===== src/rtl/regfile_write_arbiter.sv =====
// regfile_write_arbiter
//
// Shares the single register-file write port between the in-order WB stage
// and a long-latency return unit (non-blocking loads, iterative units).
//
// WB wins the port by default. Return-unit writes wait in a small FIFO and
// drain in cycles where WB does not write. If WB keeps winning for
// STARVE_LIMIT cycles while the FIFO is non-empty, WB is stalled for one
// cycle so the FIFO head can drain.
//
// A WB write cancels the matching bytes of older queued writes to the same
// register (WAW). Queued data is never forwarded, so ID asks whether its
// source register has a live queued write and stalls if it does.
//
// Optional feature (macro REGFILE_ARB_PERF_EN):
//   defined   -> adds perf_stall_count / perf_queue_full_count outputs
//   undefined -> those ports and counters are absent
//
// Parameters
//   FIFO_DEPTH    return-unit queue entries (power of two, >= 2)
//   STARVE_LIMIT  consecutive WB-won cycles with a non-empty FIFO before WB stalls
//
// Ports
//   clock, reset                    core clock, synchronous active-high reset
//   wb_write_enabled/_address/_strobe/_data   WB write request
//   wb_stall                        holds WB (ready_go low); registered state only
//   ret_valid/_address/_strobe/_data          return-unit write request
//   ret_ready                       FIFO not full
//   rf_write_enabled/_address/_strobe/_data   granted write, same cycle
//   rf_write_from_ret               granted slot came from the FIFO
//   id_query_address                ID source register to check
//   id_query_pending                a live queued write targets that register
//   perf_stall_count                cycles with wb_stall=1 (perf build only)
//   perf_queue_full_count           cycles with ret_ready=0 (perf build only)

module regfile_write_arbiter #(
    parameter int FIFO_DEPTH   = 4,
    parameter int STARVE_LIMIT = 8
) (
    input  logic        clock,
    input  logic        reset,
`ifdef REGFILE_ARB_PERF_EN
    output logic [31:0] perf_stall_count,
    output logic [31:0] perf_queue_full_count,
`endif
    input  logic        wb_write_enabled,
    input  logic [4:0]  wb_write_address,
    input  logic [3:0]  wb_write_strobe,
    input  logic [31:0] wb_write_data,
    output logic        wb_stall,
    input  logic        ret_valid,
    output logic        ret_ready,
    input  logic [4:0]  ret_address,
    input  logic [3:0]  ret_strobe,
    input  logic [31:0] ret_data,
    output logic        rf_write_enabled,
    output logic [4:0]  rf_write_address,
    output logic [3:0]  rf_write_strobe,
    output logic [31:0] rf_write_data,
    output logic        rf_write_from_ret,
    input  logic [4:0]  id_query_address,
    output logic        id_query_pending
);

    localparam int PTR_W = $clog2(FIFO_DEPTH);
    localparam int CNT_W = PTR_W + 1;
    localparam int SC_W  = $clog2(STARVE_LIMIT + 1);

    localparam logic [CNT_W-1:0] FULL_COUNT = CNT_W'(FIFO_DEPTH);
    localparam logic [SC_W-1:0]  SC_LIMIT   = SC_W'(STARVE_LIMIT);

    // Saturating increment: the forced drain normally clears the counter at
    // the limit, the saturation only keeps it from ever wrapping.
    function automatic logic [SC_W-1:0] starve_sat_inc(input logic [SC_W-1:0] cnt);
        if (cnt == SC_LIMIT)
            return cnt;
        return cnt + SC_W'(1);
    endfunction

    // FIFO storage (data path, not reset) and control state
    logic [4:0]       q_addr [FIFO_DEPTH];
    logic [3:0]       q_strb [FIFO_DEPTH];
    logic [31:0]      q_data [FIFO_DEPTH];

    logic [PTR_W-1:0] rd_ptr;
    logic [PTR_W-1:0] wr_ptr;
    logic [CNT_W-1:0] count;
    logic [SC_W-1:0]  starve_cnt;

    logic [FIFO_DEPTH-1:0] live;
    logic             fifo_empty;
    logic             force_drain;
    logic             grant_wb;
    logic             pop;
    logic             push_accept;
    logic             enq;

    // An entry is live when its distance from the read pointer (mod depth)
    // is below the occupancy count.
    always_comb begin
        live = '0;
        for (int i = 0; i < FIFO_DEPTH; i++) begin
            live[i] = CNT_W'(PTR_W'(PTR_W'(i) - rd_ptr)) < count;
        end
    end

    // Grant decision uses only registered state plus wb_write_enabled;
    // wb_stall itself never looks at the wb_* inputs.
    assign fifo_empty  = (count == '0);
    assign force_drain = !fifo_empty && (starve_cnt == SC_LIMIT);
    assign grant_wb    = wb_write_enabled && !force_drain;
    assign pop         = !fifo_empty && !grant_wb;

    assign wb_stall    = force_drain;
    assign ret_ready   = (count != FULL_COUNT);

    // Writes to r0 or with an empty strobe are accepted but never stored.
    assign push_accept = ret_valid && ret_ready;
    assign enq         = push_accept && (ret_address != 5'd0) && (ret_strobe != 4'd0);

    always_comb begin
        rf_write_enabled  = 1'b0;
        rf_write_address  = '0;
        rf_write_strobe   = '0;
        rf_write_data     = '0;
        rf_write_from_ret = 1'b0;
        if (grant_wb) begin
            rf_write_enabled = 1'b1;
            rf_write_address = wb_write_address;
            rf_write_strobe  = wb_write_strobe;
            rf_write_data    = wb_write_data;
        end else if (pop) begin
            // A fully cancelled entry still uses its slot but writes nothing.
            rf_write_enabled  = (q_strb[rd_ptr] != 4'd0);
            rf_write_address  = q_addr[rd_ptr];
            rf_write_strobe   = q_strb[rd_ptr];
            rf_write_data     = q_data[rd_ptr];
            rf_write_from_ret = 1'b1;
        end
    end

    always_comb begin
        id_query_pending = 1'b0;
        for (int i = 0; i < FIFO_DEPTH; i++) begin
            if (live[i] && (q_addr[i] == id_query_address) && (q_strb[i] != 4'd0))
                id_query_pending = 1'b1;
        end
        if (id_query_address == 5'd0)
            id_query_pending = 1'b0;
    end

    // Control state: pointers, occupancy, starvation counter
    always_ff @(posedge clock) begin
        if (reset) begin
            rd_ptr     <= '0;
            wr_ptr     <= '0;
            count      <= '0;
            starve_cnt <= '0;
        end else begin
            if (enq)
                wr_ptr <= wr_ptr + PTR_W'(1);
            if (pop)
                rd_ptr <= rd_ptr + PTR_W'(1);
            count <= count + CNT_W'(enq) - CNT_W'(pop);

            if (fifo_empty || !grant_wb)
                starve_cnt <= '0;
            else
                starve_cnt <= starve_sat_inc(starve_cnt);
        end
    end

    // Entry storage: new push, or WAW byte cancel on older live entries.
    // The slot being pushed is never live (push needs count < depth), so a
    // same-cycle push is not masked by the WB write it is younger than.
    always_ff @(posedge clock) begin
        for (int i = 0; i < FIFO_DEPTH; i++) begin
            if (enq && (wr_ptr == PTR_W'(i))) begin
                q_addr[i] <= ret_address;
                q_strb[i] <= ret_strobe;
                q_data[i] <= ret_data;
            end else if (grant_wb && live[i] && (q_addr[i] == wb_write_address)) begin
                q_strb[i] <= q_strb[i] & ~wb_write_strobe;
            end
        end
    end

`ifdef REGFILE_ARB_PERF_EN
    // Free-running wrapping event counters
    always_ff @(posedge clock) begin
        if (reset) begin
            perf_stall_count      <= '0;
            perf_queue_full_count <= '0;
        end else begin
            if (wb_stall)
                perf_stall_count <= perf_stall_count + 32'd1;
            if (!ret_ready)
                perf_queue_full_count <= perf_queue_full_count + 32'd1;
        end
    end
`endif

endmodule


===== config.mk =====
export PLATFORM = ihp-sg13g2
export DESIGN_NAME = regfile_write_arbiter
export DESIGN_NICKNAME = d
export VERILOG_FILES = /design/src/rtl/regfile_write_arbiter.sv
export SDC_FILE = /design/constraint.sdc
export NUM_CORES = 1
export LEC_CHECK = 0
export BUFFER_PORTS_ARGS = -buffer_cell sg13g2_buf_2
export CELL_PAD_IN_SITES_DETAIL_PLACEMENT = 1
export CELL_PAD_IN_SITES_GLOBAL_PLACEMENT = 2
export CORE_MARGIN = 24
export CORE_UTILIZATION = 45
export DETAILED_ROUTE_END_ITERATION = 8
export PLACE_DENSITY = 0.88
export SYNTH_ARGS = -nofsm -noshare
export SYNTH_HDL_FRONTEND = slang
export SYNTH_SLANG_ARGS = --single-unit
export TNS_END_PERCENT = 1

===== constraint.sdc =====
create_clock -name clock -period 3.5 [get_ports clock]
set_input_delay 0.7 -clock clock [delete_from_list [all_inputs] [get_ports clock]]
set_output_delay 0.7 -clock clock [all_outputs]
set_load 0.005 [all_outputs]

==> insert_results.sql, run 1 <==
INSERT INTO impl_metrics (metric_group, metric, value, unit) VALUES
('outcome', 'outcome', 'complete, but fails checks', ''),
('outcome', 'failed_checks', 'max-fanout violations', ''),
('clock_tree', 'h-tree-depth', '5', ''),
('cells_and_area', 'antenna-diode-count', '0', ''),
('timing', 'drv_fanout', '1', ''),
('route', 'wl_per_cell', '31.9', 'um'),
('critical_path', 'crit_required', '2800', 'ps'),
('yosys', 'syn_area', '0.0168', 'mm2'),
('placement', 'port-buffer-count', '136', ''),
('placement', 'routability_cong', '0.525', ''),
('yosys', 'post_synth_mux_area_share', '25.1', '%'),
('power', 'power.switching_fraction', '19.6', '%'),
('critical_path', 'register_to_register_path_setup_slack', '1590', 'ps'),
('timing', 'clock-skew-final', '6.62', 'ps'),
('clock_tree', 'clk_pin_slew', '30', 'ps'),
('timing', 'min_period_over_period', '76.5', '%'),
('floorplan', 'effective_utilization_at_floorplan', '46.0', '%'),
('yosys', 'netlist-cell-type-count', '33', ''),
('yosys', 'synthesis.yosys.warnings', '1', ''),
('power', 'static-leakage-power', '1030', 'nW'),
('critical_path', 'crit_path_max_incr_delay', '270', 'ps'),
('power', 'cellPowerDensity', '339', 'mW/mm2'),
('critical_path', 'critPathMaxFanout', '8', ''),
('critical_path', 'timing.critical_path.from_type', 'flop', ''),
('yosys', 'combinational_family_with_the_most_area_after_synthesis', 'multiplexers', ''),
('clock_tree', 'cts_repair_resized_insts', '0', ''),
('floorplan', 'die-height', '241', 'um'),
('placement', 'detailedPlacementHpwl', '27300', 'um'),
('timing', 'setup_total_negative_slack', '0', 'ps'),
('yosys', 'yosysSeqAreaShare', '51.7', '%'),
('route', 'route.layer.metal2.wl', '18500', 'um'),
('critical_path', 'critical_path.top_delay_family', 'simple AND/OR/NAND/NOR gates', ''),
('floorplan', 'num_io_pins', '137', ''),
('clock_tree', 'cts_setup_buffers', '0', ''),
('route', 'ant_nets', '0', ''),
('clock_tree', 'clock_tree.buffer_depth', '3', ''),
('route', 'remaining_drc_errors', '0', ''),
('critical_path', 'path_class', 'reg2out', ''),
('floorplan', 'die_area', '0.0582', 'mm2'),
('clock_tree', 'clk_latency', '380', 'ps'),
('min_path', 'min_path_cells', '2', ''),
('yosys', 'yosys.area_share.xor_xnor', '3.98', '%'),
('clock_tree', 'clock_tree_from_tritoncts', 'done', ''),
('floorplan', 'die_w', '241', 'um'),
('clock_tree', 'tritoncts.num_buffers', '49', ''),
('timing', 'finalCriticalPeriod', '2680', 'ps'),
('yosys', 'synth.avg_cell_area', '22.5', 'um2'),
('global_route', 'congestion_overflow_gr', '0', ''),
('critical_path', 'timing.critical_path.slowest_stage_cell', 'dfrbpq_1', ''),
('cells_and_area', 'nNetsFinal', '1190', ''),
('route', 'route.detailed.vias_per_inst', '5.74', ''),
('yosys', 'synth_compound_area_share', '5.17', '%'),
('power', 'internal-power', '5.57', 'mW'),
('route', 'dr.max_layer_used', 'Metal4', ''),
('power', 'clock_power_share', '29.6', '%'),
('timing', 'fmax_achieved', '374', 'MHz'),
('floorplan', 'fp-row-count', '50', ''),
('route', 'length_of_the_first_detailed_routing_pass_in_iterations', '4', ''),
('power', 'ir_drop', '6.64', 'mV'),
('floorplan', 'core-area', '0.0365', 'mm2'),
('critical_path', 'path_common_cell', 'buf_1', ''),
('power', 'p_comb_share', '14.6', '%'),
('job', 'max_cap_viol_count', '0', ''),
('global_route', 'grt_max_degree', '17', ''),
('cells_and_area', 'final_layout_size_suffix_gt1_share', '17.6', '%'),
('clock_tree', 'tritoncts_num_sinks', '177', ''),
('global_route', 'grt_pass1_wl', '54200', 'um'),
('cells_and_area', 'most-common-layout-cells', 'dfrbpq_1, tiehi, mux2_1', ''),
('timing', 'timing.final.hold_violations', '0', ''),
('clock_tree', 'holdBufCountCts', '0', ''),
('power', 'power.total', '6.92', 'mW');
## power by group through the flow
stage	Combinational, mW	Clock, mW	Sequential [mW]
floorplan	0.806	0	3.77
global placement	0.991	0	3.87
detailed placement	1.01	0	3.89
CTS	1.02	2.06	3.87
global route	1.11	2.15	3.91
finish	1.01	2.05	3.86
## state kept, by name, indices dropped and copies added (netlist names), named ones only
name / flops
wr_ptr: 2
starve_cnt: 4
rd_ptr: 2
q_addr: 20
count: 3
q_data: 128
q_strb: 16
## cell families after synthesis
kind of cell,after synthesis
mux,187
other cells,1
compound gates,85
flops,177
xor+xnor,46
simple gates,133
buf+inv,116
## metal layers
metal / vias up / GRT usage [%]
Metal1: 3392 / -
Metal3: 67 / 13.6
Metal2: 2925 / 19.8
Metal4: 0 / 0
Metal5: - / 0
## synthesized netlist by cell type (all sizes together)
cell | n | area share [%]
buf | 63 | 5.3
or4 | 3 | 0.26
xnor2 | 15 | 1.3
dfrbpq | 177 | 52
o21ai | 22 | 1.2
mux2 | 146 | 16
nor4 | 8 | 0.52
tiehi | 1 | 0.043
a21o | 4 | 0.30
and4 | 1 | 0.086
inv | 53 | 1.7
nand3b | 2 | 0.15
mux4 | 41 | 9.3
nor2 | 21 | 0.95
nor2b | 6 | 0.35
nor3 | 24 | 1.3
or3 | 1 | 0.076
and3 | 4 | 0.30
and2 | 4 | 0.22
a21oi | 13 | 0.70
nand4 | 9 | 0.58
nand2 | 42 | 1.8
xor2 | 31 | 2.7
nand3 | 8 | 0.43
a22oi | 46 | 3.0
## worst register-to-register path: stages (launching register included)
cell and delay [ps]:
dfrbpq_1 180, buf_1 160, nor2_2 90, a22oi_1 230, and4_1 350, buf_1 270
buf_1 290, mux2_1 220
## per-stage QoR
stage,instance area (um2),hold WS (ps),setup WS [ps],std cells,util [%]
after global routing,20400,324,618,1112,55.9
after floorplan,18100,280,1450,921,-
final,20400,309,824,1112,55.9
after CTS,20400,310,774,1112,55.9
after detailed placement,18800,302,859,1048,51.6
after global placement,18800,301,917,1048,51.6
## area by class of cell
class / instances / area, um2
Clock buffer: 49 / 1500
Clock inverter: 15 / 81.6
Fill cell: 2257 / 16100
Inverter: 53 / 288
Multi-Input combinational cell: 451 / 6930
Sequential cell: 177 / 8670
Tie cell: 177 / 1280
Timing Repair Buffer: 190 / 1630
## how the worst max path moves through the flow
stage / cells past startpoint / slack, ps / to / start
after floorplan: 6 / 1450 / id_query_pending / id_query_address[2]
after global placement: 9 / 920 / rf_write_data[31] / wb_write_enabled
after detailed placement: 9 / 860 / rf_write_data[17] / wb_write_enabled
after CTS: 8 / 770 / rf_write_data[19] / count[1]
after global routing: 8 / 620 / rf_write_data[19] / count[1]
final: 8 / 820 / rf_write_data[19] / count[1]
Power figures use the tool's default switching activity.
==> run 2: changes to the inputs <==
CORE_UTILIZATION = 38   (was 45)
PLACE_DENSITY = 0.79   (was 0.88)
clock period = 2.3 ns   (was 3.5 ns; I/O delays follow)
==> run 2 against run 1 <==
Effect of this change:
- the flow still finishes with violations (max-fanout violations)
- clock-buffer cell count unchanged
- worst setup slack got worse by 660 ps
- global-route usage decreased by 0.86 points
- clock power increased by 52%
- sequential cell count unchanged
- critical path depth decreased by 2
- clock skew decreased by 1.8 ps
- routed wire length increased by 3.4%
- core utilization decreased by 8.0 points
- register-to-register slack got worse by 1000 ps
- highest routed layer unchanged
==> insert_results.sql, run 2 (same netlist as run 1, synthesis figures left out) <==
INSERT INTO impl_metrics (metric_group, metric, value, unit) VALUES
('outcome', 'outcome', 'complete, but fails checks', ''),
('outcome', 'failed_checks', 'max-fanout violations', ''),
('cells_and_area', 'most-common-layout-cells', 'tiehi, dfrbpq_1, buf_2', ''),
('route', 'detail_route.iter0.violations', '220', ''),
('timing', 'min_period_over_period', '93.1', '%'),
('clock_tree', 'holdBufCountCts', '0', ''),
('global_route', 'grt_pass1_wl', '54800', 'um'),
('power', 'clock_power_share', '29.6', '%'),
('timing', 'finalHoldWorstSlack', '237', 'ps'),
('clock_tree', 'clk_pin_slew', '30', 'ps'),
('critical_path', 'crit_path_max_incr_delay', '300', 'ps'),
('timing', 'fin_ws', '160', 'ps'),
('critical_path', 'worstPathArrival', '1680', 'ps'),
('timing', 'worstMarginPinSlew', '510', 'ps'),
('cells_and_area', 'final_layout_size_suffix_gt1_share', '19.4', '%'),
('critical_path', 'path_common_cell', 'buf_2', ''),
('floorplan', 'effective_utilization_at_floorplan', '39.2', '%'),
('timing', 'drv_fanout', '1', ''),
('global_route', 'grt_antenna_before_repair', '0', ''),
('placement', 'post-place-cells', '1055', ''),
('timing', 'fmax_achieved', '467', 'MHz'),
('floorplan', 'die-height', '258', 'um'),
('global_route', 'grtUsageTotal', '7.33', '%'),
('global_route', 'congestion_overflow_gr', '0', ''),
('floorplan', 'fp-row-count', '54', ''),
('floorplan', 'num_io_pins', '137', ''),
('timing', 'maxSlewHeadroom', '79.7', '%'),
('power', 'seqPwrFrac', '55.7', '%'),
('clock_tree', 'clock_tree_from_tritoncts', 'done', ''),
('route', 'ant_nets', '0', ''),
('placement', 'routability_cong', '0.507', ''),
('route', 'wl_metal3', '16600', 'um'),
('timing', 'timing.final.hold_violations', '0', ''),
('min_path', 'hp-class', 'in2reg', ''),
('clock_tree', 'clock-root-buffer', 'buf_8', ''),
('critical_path', 'timing.critical_path.slowest_stage_cell', 'mux4_1', ''),
('route', 'route.detailed.vias_per_inst', '5.66', ''),
('clock_tree', 'h-tree-depth', '5', ''),
('cells_and_area', 'layout.cells.most_common', 'tiehi', ''),
('critical_path', 'crit_required', '1840', 'ps'),
('floorplan', 'well_tap_count', '0', ''),
('timing', 'finalCriticalPeriod', '2140', 'ps'),
('clock_tree', 'tritoncts.num_buffers', '49', ''),
('clock_tree', 'cts_setup_buffers', '0', ''),
('floorplan', 'die_w', '258', 'um'),
('route', 'wl_per_cell', '32.8', 'um'),
('route', 'remaining_drc_errors', '0', ''),
('power', 'p_comb_share', '14.7', '%'),
('cells_and_area', 'nNetsFinal', '1197', ''),
('min_path', 'min_path_cells', '2', ''),
('cells_and_area', 'largest_register_ff_count', '128', ''),
('placement', 'detailedPlacementHpwl', '28400', 'um'),
('cells_and_area', 'area_taken_by_multi_input_logic_gates', '0.00693', 'mm2'),
('floorplan', 'core-area', '0.0428', 'mm2'),
('route', 'length_of_the_first_detailed_routing_pass_in_iterations', '4', ''),
('route', 'dr.max_layer_used', 'Metal4', ''),
('timing', 'final_count_of_pins_violating_max_slew', '0', ''),
('critical_path', 'path_class', 'reg2out', ''),
('power', 'static-leakage-power', '1430', 'nW'),
('global_route', 'grt_max_degree', '17', ''),
('clock_tree', 'tritoncts_num_sinks', '177', ''),
('placement', 'worst_setup_slack_after_placement', '271', 'ps'),
('placement', 'place_area', '0.0189', 'mm2'),
('cells_and_area', 'fillerInstances', '2737', ''),
('route', 'route.layer.metal2.wl', '19800', 'um'),
('power', 'power.total', '10.5', 'mW'),
('critical_path', 'critPathMaxFanout', '8', ''),
('job', 'max_cap_viol_count', '0', ''),
('cells_and_area', 'regArea', '0.00867', 'mm2'),
('cells_and_area', 'largest-register', 'q_data', ''),
('cells_and_area', 'layout_top_registers', 'q_data (128), q_addr (20), q_strb (16)', ''),
('cells_and_area', 'area_growth_syn_to_layout', '22.2', '%'),
('critical_path', 'crit_chain', 'buf_2, buf_2, mux4_1, a22oi_1, inv_1, buf_2', ''),
('timing', 'clock-skew-final', '4.83', 'ps'),
('global_route', 'first_global_vias', '7214', ''),
('clock_tree', 'clk_latency', '370', 'ps'),
('power', 'cellPowerDensity', '513', 'mW/mm2'),
('power', 'internal-power', '8.48', 'mW'),
('clock_tree', 'clock_tree.buffer_depth', '3', ''),
('power', 'ir_drop', '7.28', 'mV'),
('power', 'net_switching_power', '2.05', 'mW'),
('cells_and_area', 'antenna-diode-count', '0', ''),
('cells_and_area', 'final_core_utilization', '47.9', '%'),
('timing', 'setup-violations-final', '0', ''),
('critical_path', 'timing.reg2reg.worst_path_depth', '6', ''),
('route', 'routed_wirelength', '36700', 'um'),
('critical_path', 'timing.critical_path.from_type', 'flop', ''),
('power', 'power.switching_fraction', '19.5', '%'),
('placement', 'port-buffer-count', '136', ''),
('floorplan', 'die_area', '0.0667', 'mm2'),
('route', 'metal4_wl', '311', 'um'),
('cells_and_area', 'finish.instance_area', '0.0205', 'mm2'),
('timing', 'setup_total_negative_slack', '0', 'ps'),
('critical_path', 'worstSetupEndpointType', 'output pin', ''),
('cells_and_area', 'finalNonFillerCells', '1119', ''),
('timing', 'rsz_0062_raised_after_global_routing', 'false', ''),
('route', 'routed-via-count', '6331', '');
==> run 2: changes by cell type in the layout (fill, tap and decap cells not counted), sizes merged <==
cell	previous run	this run
buf	239	246
==> run 2: critical path, delay by kind of cell, from the launching register on <==
kind / cells / cell delay (ps)
AOI/OAI and AO/OA: 1 / 120
buffers and inverters: 4 / 600
DFF: 1 / 280
muxes: 1 / 300
==> run 2: power by group through the flow <==
stage               registers [mW]  logic [mW]  clock network, mW
detailed placement            5.91        1.54                  0
global placement              5.90        1.52                  0
floorplan                     5.73        1.23                  0
CTS                           5.88        1.56               3.15
finish                        5.87        1.54               3.12
global route                  5.95        1.70               3.29
==> run 2: repair_timing <==
action / in CTS / in global routing
pin swaps: 0 / 0
endpoints found under the setup margin: 11 / 21
gates resized for setup: 1 / 5
==> run 2: layer usage <==
| metal | vias to the layer above | global-route usage, % |
|---|---|---|
| Metal1 | 3401 | - |
| Metal2 | 2897 | 17.9 |
| Metal3 | 33 | 12.1 |
| Metal4 | 0 | 0 |
| Metal5 | - | 0 |
==> run 2: area by class of cell <==
type	instances	area share, %
Sequential cell	177	42.3
Clock buffer	49	7.33
Multi-Input combinational cell	451	33.8
Timing Repair Buffer	197	8.53
Inverter	53	1.41
Clock inverter	15	0.398
Tie cell	177	6.26
==> run 2: worst paths after layout <==
path / slack [ps] / from / end
setup / recovery: 160 / flop / rf_write_data[8]
hold / removal: 240 / reset / wr_ptr[0]
hold reg to reg: 310 / q_strb[2][2] / q_strb[2][2]
setup reg to reg: 590 / count[0] / q_addr[0][1]
